`config.mk`:
```
export PLATFORM = ihp-sg13g2
export DESIGN_NAME = if_stage
export DESIGN_NICKNAME = d
export VERILOG_FILES = /design/src/rtl/mips_pkg.sv /design/src/rtl/if_id_reg.sv /design/src/rtl/if_stage.sv
export SDC_FILE = /design/constraint.sdc
export NUM_CORES = 1
export LEC_CHECK = 0
export ABC_CLOCK_PERIOD_IN_PS = 3880
export BUFFER_PORTS_ARGS = -buffer_cell sg13g2_buf_2
export CORE_AREA = 18 18 206 190
export DETAILED_ROUTE_END_ITERATION = 10
export DIE_AREA = 0 0 224 208
export PLACE_DENSITY = 0.87
export SYNTH_ARGS = -nofsm -noshare
export SYNTH_HDL_FRONTEND = slang
export SYNTH_SLANG_ARGS = --single-unit
```
`constraint.sdc`:
```
create_clock -name clk -period 3.88 [get_ports clk]
set_input_delay 0.582 -clock clk [delete_from_list [all_inputs] [get_ports clk]]
set_output_delay 0.582 -clock clk [all_outputs]
set_load 0.005 [all_outputs]
```
`src/rtl/mips_pkg.sv`:
```
// Shared fetch-stage types: FSM states, next-PC select encodings and the NOP word.
package mips_pkg;

  typedef enum logic [1:0] {
    FETCH = 2'd0,
    HOLD  = 2'd1,
    DRAIN = 2'd2
  } fetch_state_t;

  localparam logic [1:0]  PCSRC_SEQ    = 2'b00;
  localparam logic [1:0]  PCSRC_JUMP   = 2'b01;
  localparam logic [1:0]  PCSRC_BRANCH = 2'b10;

  localparam logic [31:0] NOP = 32'h0000_0000;

  // Word-align a redirect target.
  function automatic logic [31:0] align_word(input logic [31:0] addr);
    return addr & ~32'h0000_0003;
  endfunction

endpackage

```
`src/rtl/if_id_reg.sv`:
```
// IF/ID pipeline register: flush loads a bubble, stall holds, otherwise load or bubble.
// Latency 1 cycle; stall freezes contents, flush wins over stall.
module if_id_reg
  import mips_pkg::*;
(
  input  logic        clk,
  input  logic        rst,
  input  logic        flush,
  input  logic        stall,
  input  logic        load,
  input  logic [31:0] new_instr,
  input  logic [31:0] new_pc4,
  output logic [31:0] instr,
  output logic [31:0] pc4,
  output logic        valid
);

  always_ff @(posedge clk) begin
    if (rst) begin
      instr <= NOP;
      pc4   <= 32'h0;
      valid <= 1'b0;
    end else if (flush) begin
      instr <= NOP;
      pc4   <= 32'h0;
      valid <= 1'b0;
    end else if (stall) begin
      instr <= instr;
      pc4   <= pc4;
      valid <= valid;
    end else if (load) begin
      instr <= new_instr;
      pc4   <= new_pc4;
      valid <= 1'b1;
    end else begin
      // Nothing real to hand on this cycle.
      instr <= NOP;
      pc4   <= 32'h0;
      valid <= 1'b0;
    end
  end

endmodule

```
`src/rtl/if_stage.sv`:
```
// Instruction fetch: PC, fetch FSM and skid buffer feeding the IF/ID register.
// Zero-latency ack sustains one instr/cycle; stall parks a returned word in the skid buffer.
module if_stage
  import mips_pkg::*;
#(
  parameter logic [31:0] RESET_PC = 32'h0000_0000
) (
  input  logic        clk,
  input  logic        rst,
  input  logic [1:0]  PCSrc,
  input  logic [31:0] JumpAddr,
  input  logic [31:0] BranchAddr,
  input  logic        IF_ID_Stall,
  input  logic        IF_ID_Flush,
  output logic        imem_req,
  output logic [31:0] imem_addr,
  input  logic        imem_ack,
  input  logic [31:0] imem_rdata,
  output logic [31:0] Instr_IF_ID,
  output logic [31:0] PC4_IF_ID,
  output logic        Valid_IF_ID
);

  fetch_state_t state, state_nxt;
  logic [31:0]  pc, pc_nxt;
  logic [31:0]  skid_instr, skid_instr_nxt;
  logic [31:0]  skid_pc4, skid_pc4_nxt;
  logic [31:0]  saved_tgt, saved_tgt_nxt;
  logic         redirect;
  logic [31:0]  target;
  logic [31:0]  pc_plus4;
  logic         load;
  logic [31:0]  new_instr;
  logic [31:0]  new_pc4;

  assign redirect  = (PCSrc == PCSRC_JUMP) || (PCSrc == PCSRC_BRANCH);
  assign target    = align_word((PCSrc == PCSRC_JUMP) ? JumpAddr : BranchAddr);
  assign pc_plus4  = pc + 32'd4;
  assign imem_req  = !rst && (state != HOLD);
  assign imem_addr = pc;

  always_comb begin
    state_nxt      = state;
    pc_nxt         = pc;
    skid_instr_nxt = skid_instr;
    skid_pc4_nxt   = skid_pc4;
    saved_tgt_nxt  = saved_tgt;
    load           = 1'b0;
    new_instr      = imem_rdata;
    new_pc4        = pc_plus4;
    unique case (state)
      FETCH: begin
        if (imem_ack) begin
          if (redirect) begin
            pc_nxt = target;
          end else begin
            pc_nxt = pc_plus4;
            if (IF_ID_Stall) begin
              skid_instr_nxt = imem_rdata;
              skid_pc4_nxt   = pc_plus4;
              state_nxt      = HOLD;
            end else begin
              load = 1'b1;
            end
          end
        end else if (redirect) begin
          // Outstanding request cannot be withdrawn; wait it out first.
          saved_tgt_nxt = target;
          state_nxt     = DRAIN;
        end
      end
      HOLD: begin
        if (redirect) begin
          pc_nxt    = target;
          state_nxt = FETCH;
        end else if (!IF_ID_Stall) begin
          load      = 1'b1;
          new_instr = skid_instr;
          new_pc4   = skid_pc4;
          state_nxt = FETCH;
        end
      end
      DRAIN: begin
        if (redirect) saved_tgt_nxt = target;
        if (imem_ack) begin
          pc_nxt    = redirect ? target : saved_tgt;
          state_nxt = FETCH;
        end
      end
      default: state_nxt = FETCH;
    endcase
  end

  always_ff @(posedge clk) begin
    if (rst) begin
      state      <= FETCH;
      pc         <= RESET_PC;
      skid_instr <= 32'h0;
      skid_pc4   <= 32'h0;
      saved_tgt  <= 32'h0;
    end else begin
      state      <= state_nxt;
      pc         <= pc_nxt;
      skid_instr <= skid_instr_nxt;
      skid_pc4   <= skid_pc4_nxt;
      saved_tgt  <= saved_tgt_nxt;
    end
  end

  if_id_reg u_if_id_reg (
    .clk       (clk),
    .rst       (rst),
    .flush     (IF_ID_Flush),
    .stall     (IF_ID_Stall),
    .load      (load),
    .new_instr (new_instr),
    .new_pc4   (new_pc4),
    .instr     (Instr_IF_ID),
    .pc4       (PC4_IF_ID),
    .valid     (Valid_IF_ID)
  );

endmodule
```
==> results of run 1 <==
worst max-delay path: stages (launching register included):
cell and delay (ns):
dfrbpq_1 0.23, nor2b_1 0.26, nand2_1 0.40, buf_1 0.23, buf_1 0.22, buf_1 0.24
mux2_1 0.18, a22oi_1 0.06, nor2_1 0.08
synthesized netlist by cell type, drive strengths merged:
| master | number |
|---|---|
| nand2 | 108 |
| dfrbpq | 195 |
| mux2 | 73 |
| and3 | 3 |
| a221oi | 16 |
| a21o | 15 |
| nor2 | 151 |
| and2 | 13 |
| inv | 14 |
| nand2b | 22 |
| a21oi | 78 |
| a22oi | 77 |
| buf | 123 |
| nand3 | 29 |
| or3 | 6 |
| nor3 | 54 |
| xor2 | 7 |
| xnor2 | 25 |
| or4 | 1 |
| nand4 | 20 |
| o21ai | 62 |
| and4 | 7 |
| or2 | 19 |
| nor2b | 13 |
| nor4 | 21 |
| nand3b | 5 |
| tiehi | 1 |
metal layers:
layer   up-vias  GRT usage
Metal5        -          0
Metal4        4   0.001740
Metal3      331     0.1892
Metal2     4273     0.3050
Metal1     4905          -
layout make-up:
type | instances | area, µm² | share of cell area
clock buffers | 49 | 1504 | 0.06372
flip-flops and latches | 195 | 9553 | 0.4047
repair buffers | 322 | 2693 | 0.1141
tie cells | 195 | 1415 | 0.05995
inverters | 14 | 76.20 | 0.003228
multi-input cells | 825 | 8348 | 0.3537
clock inverters | 3 | 16.33 | 0.0006918
through the flow:
step	instance area [µm²]	total power, mW	setup WS (ns)	instances
after floorplan	20440	3.176	2.238	1352
after global placement	22080	3.309	1.538	1551
after detailed placement	22080	3.328	1.482	1551
after CTS	23610	5.152	1.861	1603
after global routing	23610	5.293	1.651	1603
final	23610	5.154	1.844	1603
kinds of logic after synthesis:
family,count (synthesis),synth area share
AND/OR/NAND/NOR,472,0.2117
AO/OA/AOI/OAI,248,0.1329
flip-flops,195,0.5021
buffers and inverters,137,0.05893
multiplexers,73,0.06961
XOR/XNOR,32,0.02441
other,1,0.0003814
worst min path at each step:
stage / to / from / slack, ns
detailed placement: saved_tgt[0] / saved_tgt[0] / 0.27
global route: saved_tgt[0] / saved_tgt[0] / 0.28
CTS: saved_tgt[0] / saved_tgt[0] / 0.28
finish: saved_tgt[0] / saved_tgt[0] / 0.28
floorplan: saved_tgt[0] / saved_tgt[0] / 0.25
global placement: saved_tgt[0] / saved_tgt[0] / 0.26
registers in the layout (all words and copies together) (netlist names):
signal,cells
skid_instr,32
u_if_id_reg.instr,32
imem_addr,32
state,2
skid_pc4,32
saved_tgt,32
u_if_id_reg.valid,1
u_if_id_reg.pc4,32
power by group:
group,internal (mW),switching (mW)
combinational,0.171,0.258
clock,1.23,0.610
sequential,2.84,0.0474
total,4.24,0.916
==> results.toml, run 1 <==
[status]
outcome = "complete, but fails checks"
violations = "max-fanout violations"

[drt]
metal4_length_um = 1834
top_layer = "Metal5"
antenna_left = 0
drt-metal2-wl_um = 21870
drc = 0
drt_pass1_iterations = 4
wl_metal3_um = 18790
wirelength_um = 42510
drt_iter0_drc = 570
routed_via_density = 5.934
wire_per_inst_um = 26.52
vias = 9513

[die]
start_util = 0.5961
num_tap_cells = 0
placementRows = 45
fp.dieW_um = 224
num_io_pins = 201
die_area_mm2 = 0.04659
coreArea_mm2 = 0.03192
die_y_um = 208

[global_route]
grt_usage = 0.1202
grt_max_degree = 17
grt_overflow = 0
grt_pass1_wl_um = 65700
grt_pass1_vias = 9695
antenna_found_initial = 0

[sta]
max-slew-margin-rel = 0.7573
rsz0062_at_grt = "false"
drv_slew = 0
drv_fanout = 1
worst_pin_slew_ns = 0.6085
finalSetupViolations = 0
period_needed_ns = 2.036
max_freq_ghz = 0.4912
hold_violations = 0
fin_skew_ns = 0.006428
holdWs_ns = 0.2793
tns_ns = 0
final.period_utilization = 0.5247

[critical_path]
rr_worst_depth = 8
worstSetupEndpointType = "flip-flop"
reg2reg_slack_ns = 1.84
setup.worst_path.end = "u_if_id_reg.instr[12]"
cp-startpoint = "state[0]"
path_max_fanout = 8
arrival_ns = 2.28
r2r-end = "u_if_id_reg.instr[12]"
crit_path_start_kind = "flip-flop"
cp_data_required_time_ns = 4.13
r2r_start = "state[0]"
critical_path_class = "reg2reg"

[job]
drv_cap = 0

[layout]
drive_above_1_share = 0.1566
layout_commonest_cell = "buf_2"
layout.nets = 1705
final_cell_mix = "buf_2 (196), dfrbpq_1 (195), tiehi (195)"
final_core_util = 0.7394
antennaDiodeCount = 0
area_growth_pct = 24.05
fill_cells = 1418

[cts]
clock_path_buffers = 3
holdBufCountCts = 0
cts.clk_slew.worst_paths_ns = 0.03
htree_levels = 5
clock_tree.root_cell = "buf_8"
numCtsBuffers = 49
insertion_delay_ns = 0.37
postCtsSetupRepairBufs = 0
cts.sinks = 195
cts_resized = 0
cts_tree = "done"

[worst_hold_path]
hold_class = "reg2reg"
hold_depth = 1

[synth]
syn_avg_cell_area_um2 = 16.43
ys_seq_area_frac = 0.5021
synth_warnings = 1
ys_top_cells_by_area = "dfrbpq_1 (50%), mux2_1 (7.0%), nor2_1 (5.8%)"
netlist_area_mm2 = 0.01903
synth.distinct_cells = 33
syn_inst = 1158
yosys.area.top_type_share = 0.5021
synth_seq_cells = 195
yosys.area.top_type = "dfrbpq_1"

[placement]
portBuffers = 196
gp_congestion = 0.5461
hpwl_um = 33530

[power]
vdd_drop_max_uv = 4138
cellPowerDensity_mw_per_mm2 = 218.4
leakage_nw = 664.5
Power figures use the tool's default switching activity.
==> inputs of run 2 (changes only) <==
- ABC_CLOCK_PERIOD_IN_PS: 3880 -> 2080
- CORE_AREA: 18 18 206 190 -> 18 18 212 196
- DIE_AREA: 0 0 224 208 -> 0 0 230 214
- PLACE_DENSITY: 0.87 -> 0.82
- clock period: 3.88 -> 2.08 ns (I/O delays scaled with it)
==> run 2 against run 1 <==
Compared with the run above: the flow still finishes with violations (max-fanout violations); maximum frequency up 13%; wire length is 3.4% higher; worst hold slack got worse by 0.16 ns; sequential power rose by 87%; non-clock buffer count grew 28; clock skew about the same; clock power grew 87%; sequential share of layout area decreased by 0.44 points; largest cell class unchanged.
==> results.toml, run 2 (synthesized netlist as in run 1, its figures left out) <==
[status]
outcome = "complete, but fails checks"
violations = "max-fanout violations"

[critical_path]
crit_path_cell_trace = "nand4_1, buf_1, nor4_1, buf_1, nand4_1, nor3_1, nor3_2"
rr_worst_depth = 7
r2r-end = "skid_pc4[27]"
crit_path_start_kind = "flip-flop"
arrival_ns = 2.06
r2r_start = "imem_addr[4]"
path_max_fanout = 8
worstSetupEndpointType = "flip-flop"
critical_path_class = "reg2reg"
cp_slowest_cell = "nand4_1"
reg2reg_slack_ns = 0.27
cp_data_required_time_ns = 2.33
critPathMaxStageDelay_ns = 0.31

[sta]
drv_fanout = 1
hold_violations = 0
tns_ns = 0
rsz0062_at_grt = "false"
fin_skew_ns = 0.006561
finalSetupViolations = 0
period_needed_ns = 1.809
drv_slew = 0
final.period_utilization = 0.8696
max_freq_ghz = 0.5528
worst_pin_slew_ns = 0.4641
max-slew-margin-rel = 0.8149

[worst_hold_path]
min_to = "skid_instr[17]"
hold_class = "in2reg"
worstHoldStart = "imem_rdata[17]"
hold_depth = 3

[cts]
cts_tree = "done"
holdBufCountCts = 0
insertion_delay_ns = 0.37
cts.sinks = 195
htree_levels = 5
cts_resized = 0
clock_path_buffers = 3
postCtsSetupRepairBufs = 0
cts.clk_slew.worst_paths_ns = 0.03
numCtsBuffers = 49
clock_tree.root_cell = "buf_8"

[drt]
drc = 0
routed_via_density = 6.069
antenna_left = 0
wirelength_um = 43960
wire_per_inst_um = 26.95
drt_iter0_drc = 705
drt_pass1_iterations = 5
vias = 9899

[power]
cellPowerDensity_mw_per_mm2 = 404.7
vdd_drop_max_uv = 4910
leakage_nw = 758.9

[die]
num_tap_cells = 0
die_area_mm2 = 0.04922
num_io_pins = 201
die_y_um = 214
placementRows = 46
start_util = 0.5658
coreArea_mm2 = 0.03364
fp.dieW_um = 230

[global_route]
antenna_found_initial = 0
grt_pass1_wl_um = 66860
busiest_layer = "Metal2"
grt_usage = 0.1157
grt_pass1_vias = 9852
grt_max_degree = 17
grt_overflow = 0
metal2_usage = 0.2755
grt_use_metal3 = 0.1907
grtUsagemetal4 = 0.005042

[placement]
dpl_cell_area_mm2 = 0.02234
placed_cells = 1579
hpwl_um = 34620
gp_congestion = 0.5575
portBuffers = 196

[layout]
final_core_util = 0.7095
drive_above_1_share = 0.1606
final_area_mm2 = 0.02386
final_cell_mix = "buf_2 (202), dfrbpq_1 (195), tiehi (195)"
fill_cells = 1538
layout_commonest_cell = "buf_2"
fin_cells = 1631
antennaDiodeCount = 0
layout.nets = 1733
area_growth_pct = 25.41

[job]
drv_cap = 0
## run 2: changes by cell type in the layout (fill, tap and decap cells not counted)
cell	change
buf_2	+6
buf_1	+17
buf_4	+4
buf_8	+1
## run 2: per-stage QoR
| stage | power, mW | setup WS (ns) | hold slack (ns) |
|---|---|---|---|
| CTS | 9.654 | 0.3468 | 0.08834 |
| floorplan | 5.925 | 0.7516 | 0.2545 |
| global route | 9.909 | 0.2088 | 0.09079 |
| global placement | 6.199 | 0.1987 | 0.2660 |
| finish | 9.659 | 0.2712 | 0.1205 |
| detailed placement | 6.230 | 0.1446 | 0.2708 |
## run 2: metal layers
layer | up-vias | wire (µm)
Metal3 | 353 | 20350
Metal2 | 4581 | 21500
Metal4 | 6 | 2086
Metal5 | - | 21
Metal1 | 4959 | -
## run 2: area by class of cell
cell class | instances | area (µm²) | share of cell area
flip-flops and latches | 195 | 9553 | 0.4003
multi-input cells | 825 | 8348 | 0.3498
repair buffers | 350 | 2952 | 0.1237
clock buffers | 49 | 1504 | 0.06303
tie cells | 195 | 1415 | 0.05930
inverters | 14 | 76.20 | 0.003193
clock inverters | 3 | 16.33 | 0.0006843
## run 2: worst max path at each step
stage                            end  cells after the start          from
6_report                skid_pc4[27]                      7  imem_addr[4]
5_1_grt                 skid_pc4[27]                      7  imem_addr[4]
4_1_cts                 skid_pc4[27]                      7  imem_addr[4]
3_5_place_dp   u_if_id_reg.instr[22]                      8      PCSrc[1]
3_3_place_gp   u_if_id_reg.instr[19]                      8      PCSrc[1]
2_1_floorplan          imem_addr[31]                      8  imem_addr[3]
## run 2: worst max-delay path: cells and delay by family (launching register included)
family                 cells  cell delay [ns]
flip-flops                 1             0.25
buffers and inverters      2             0.39
AND/OR/NAND/NOR            5             1.05
## run 2: where the power goes
part	internal, mW	switching (mW)
Combinational	0.332	0.489
Clock	2.29	1.16
Sequential	5.30	0.0903
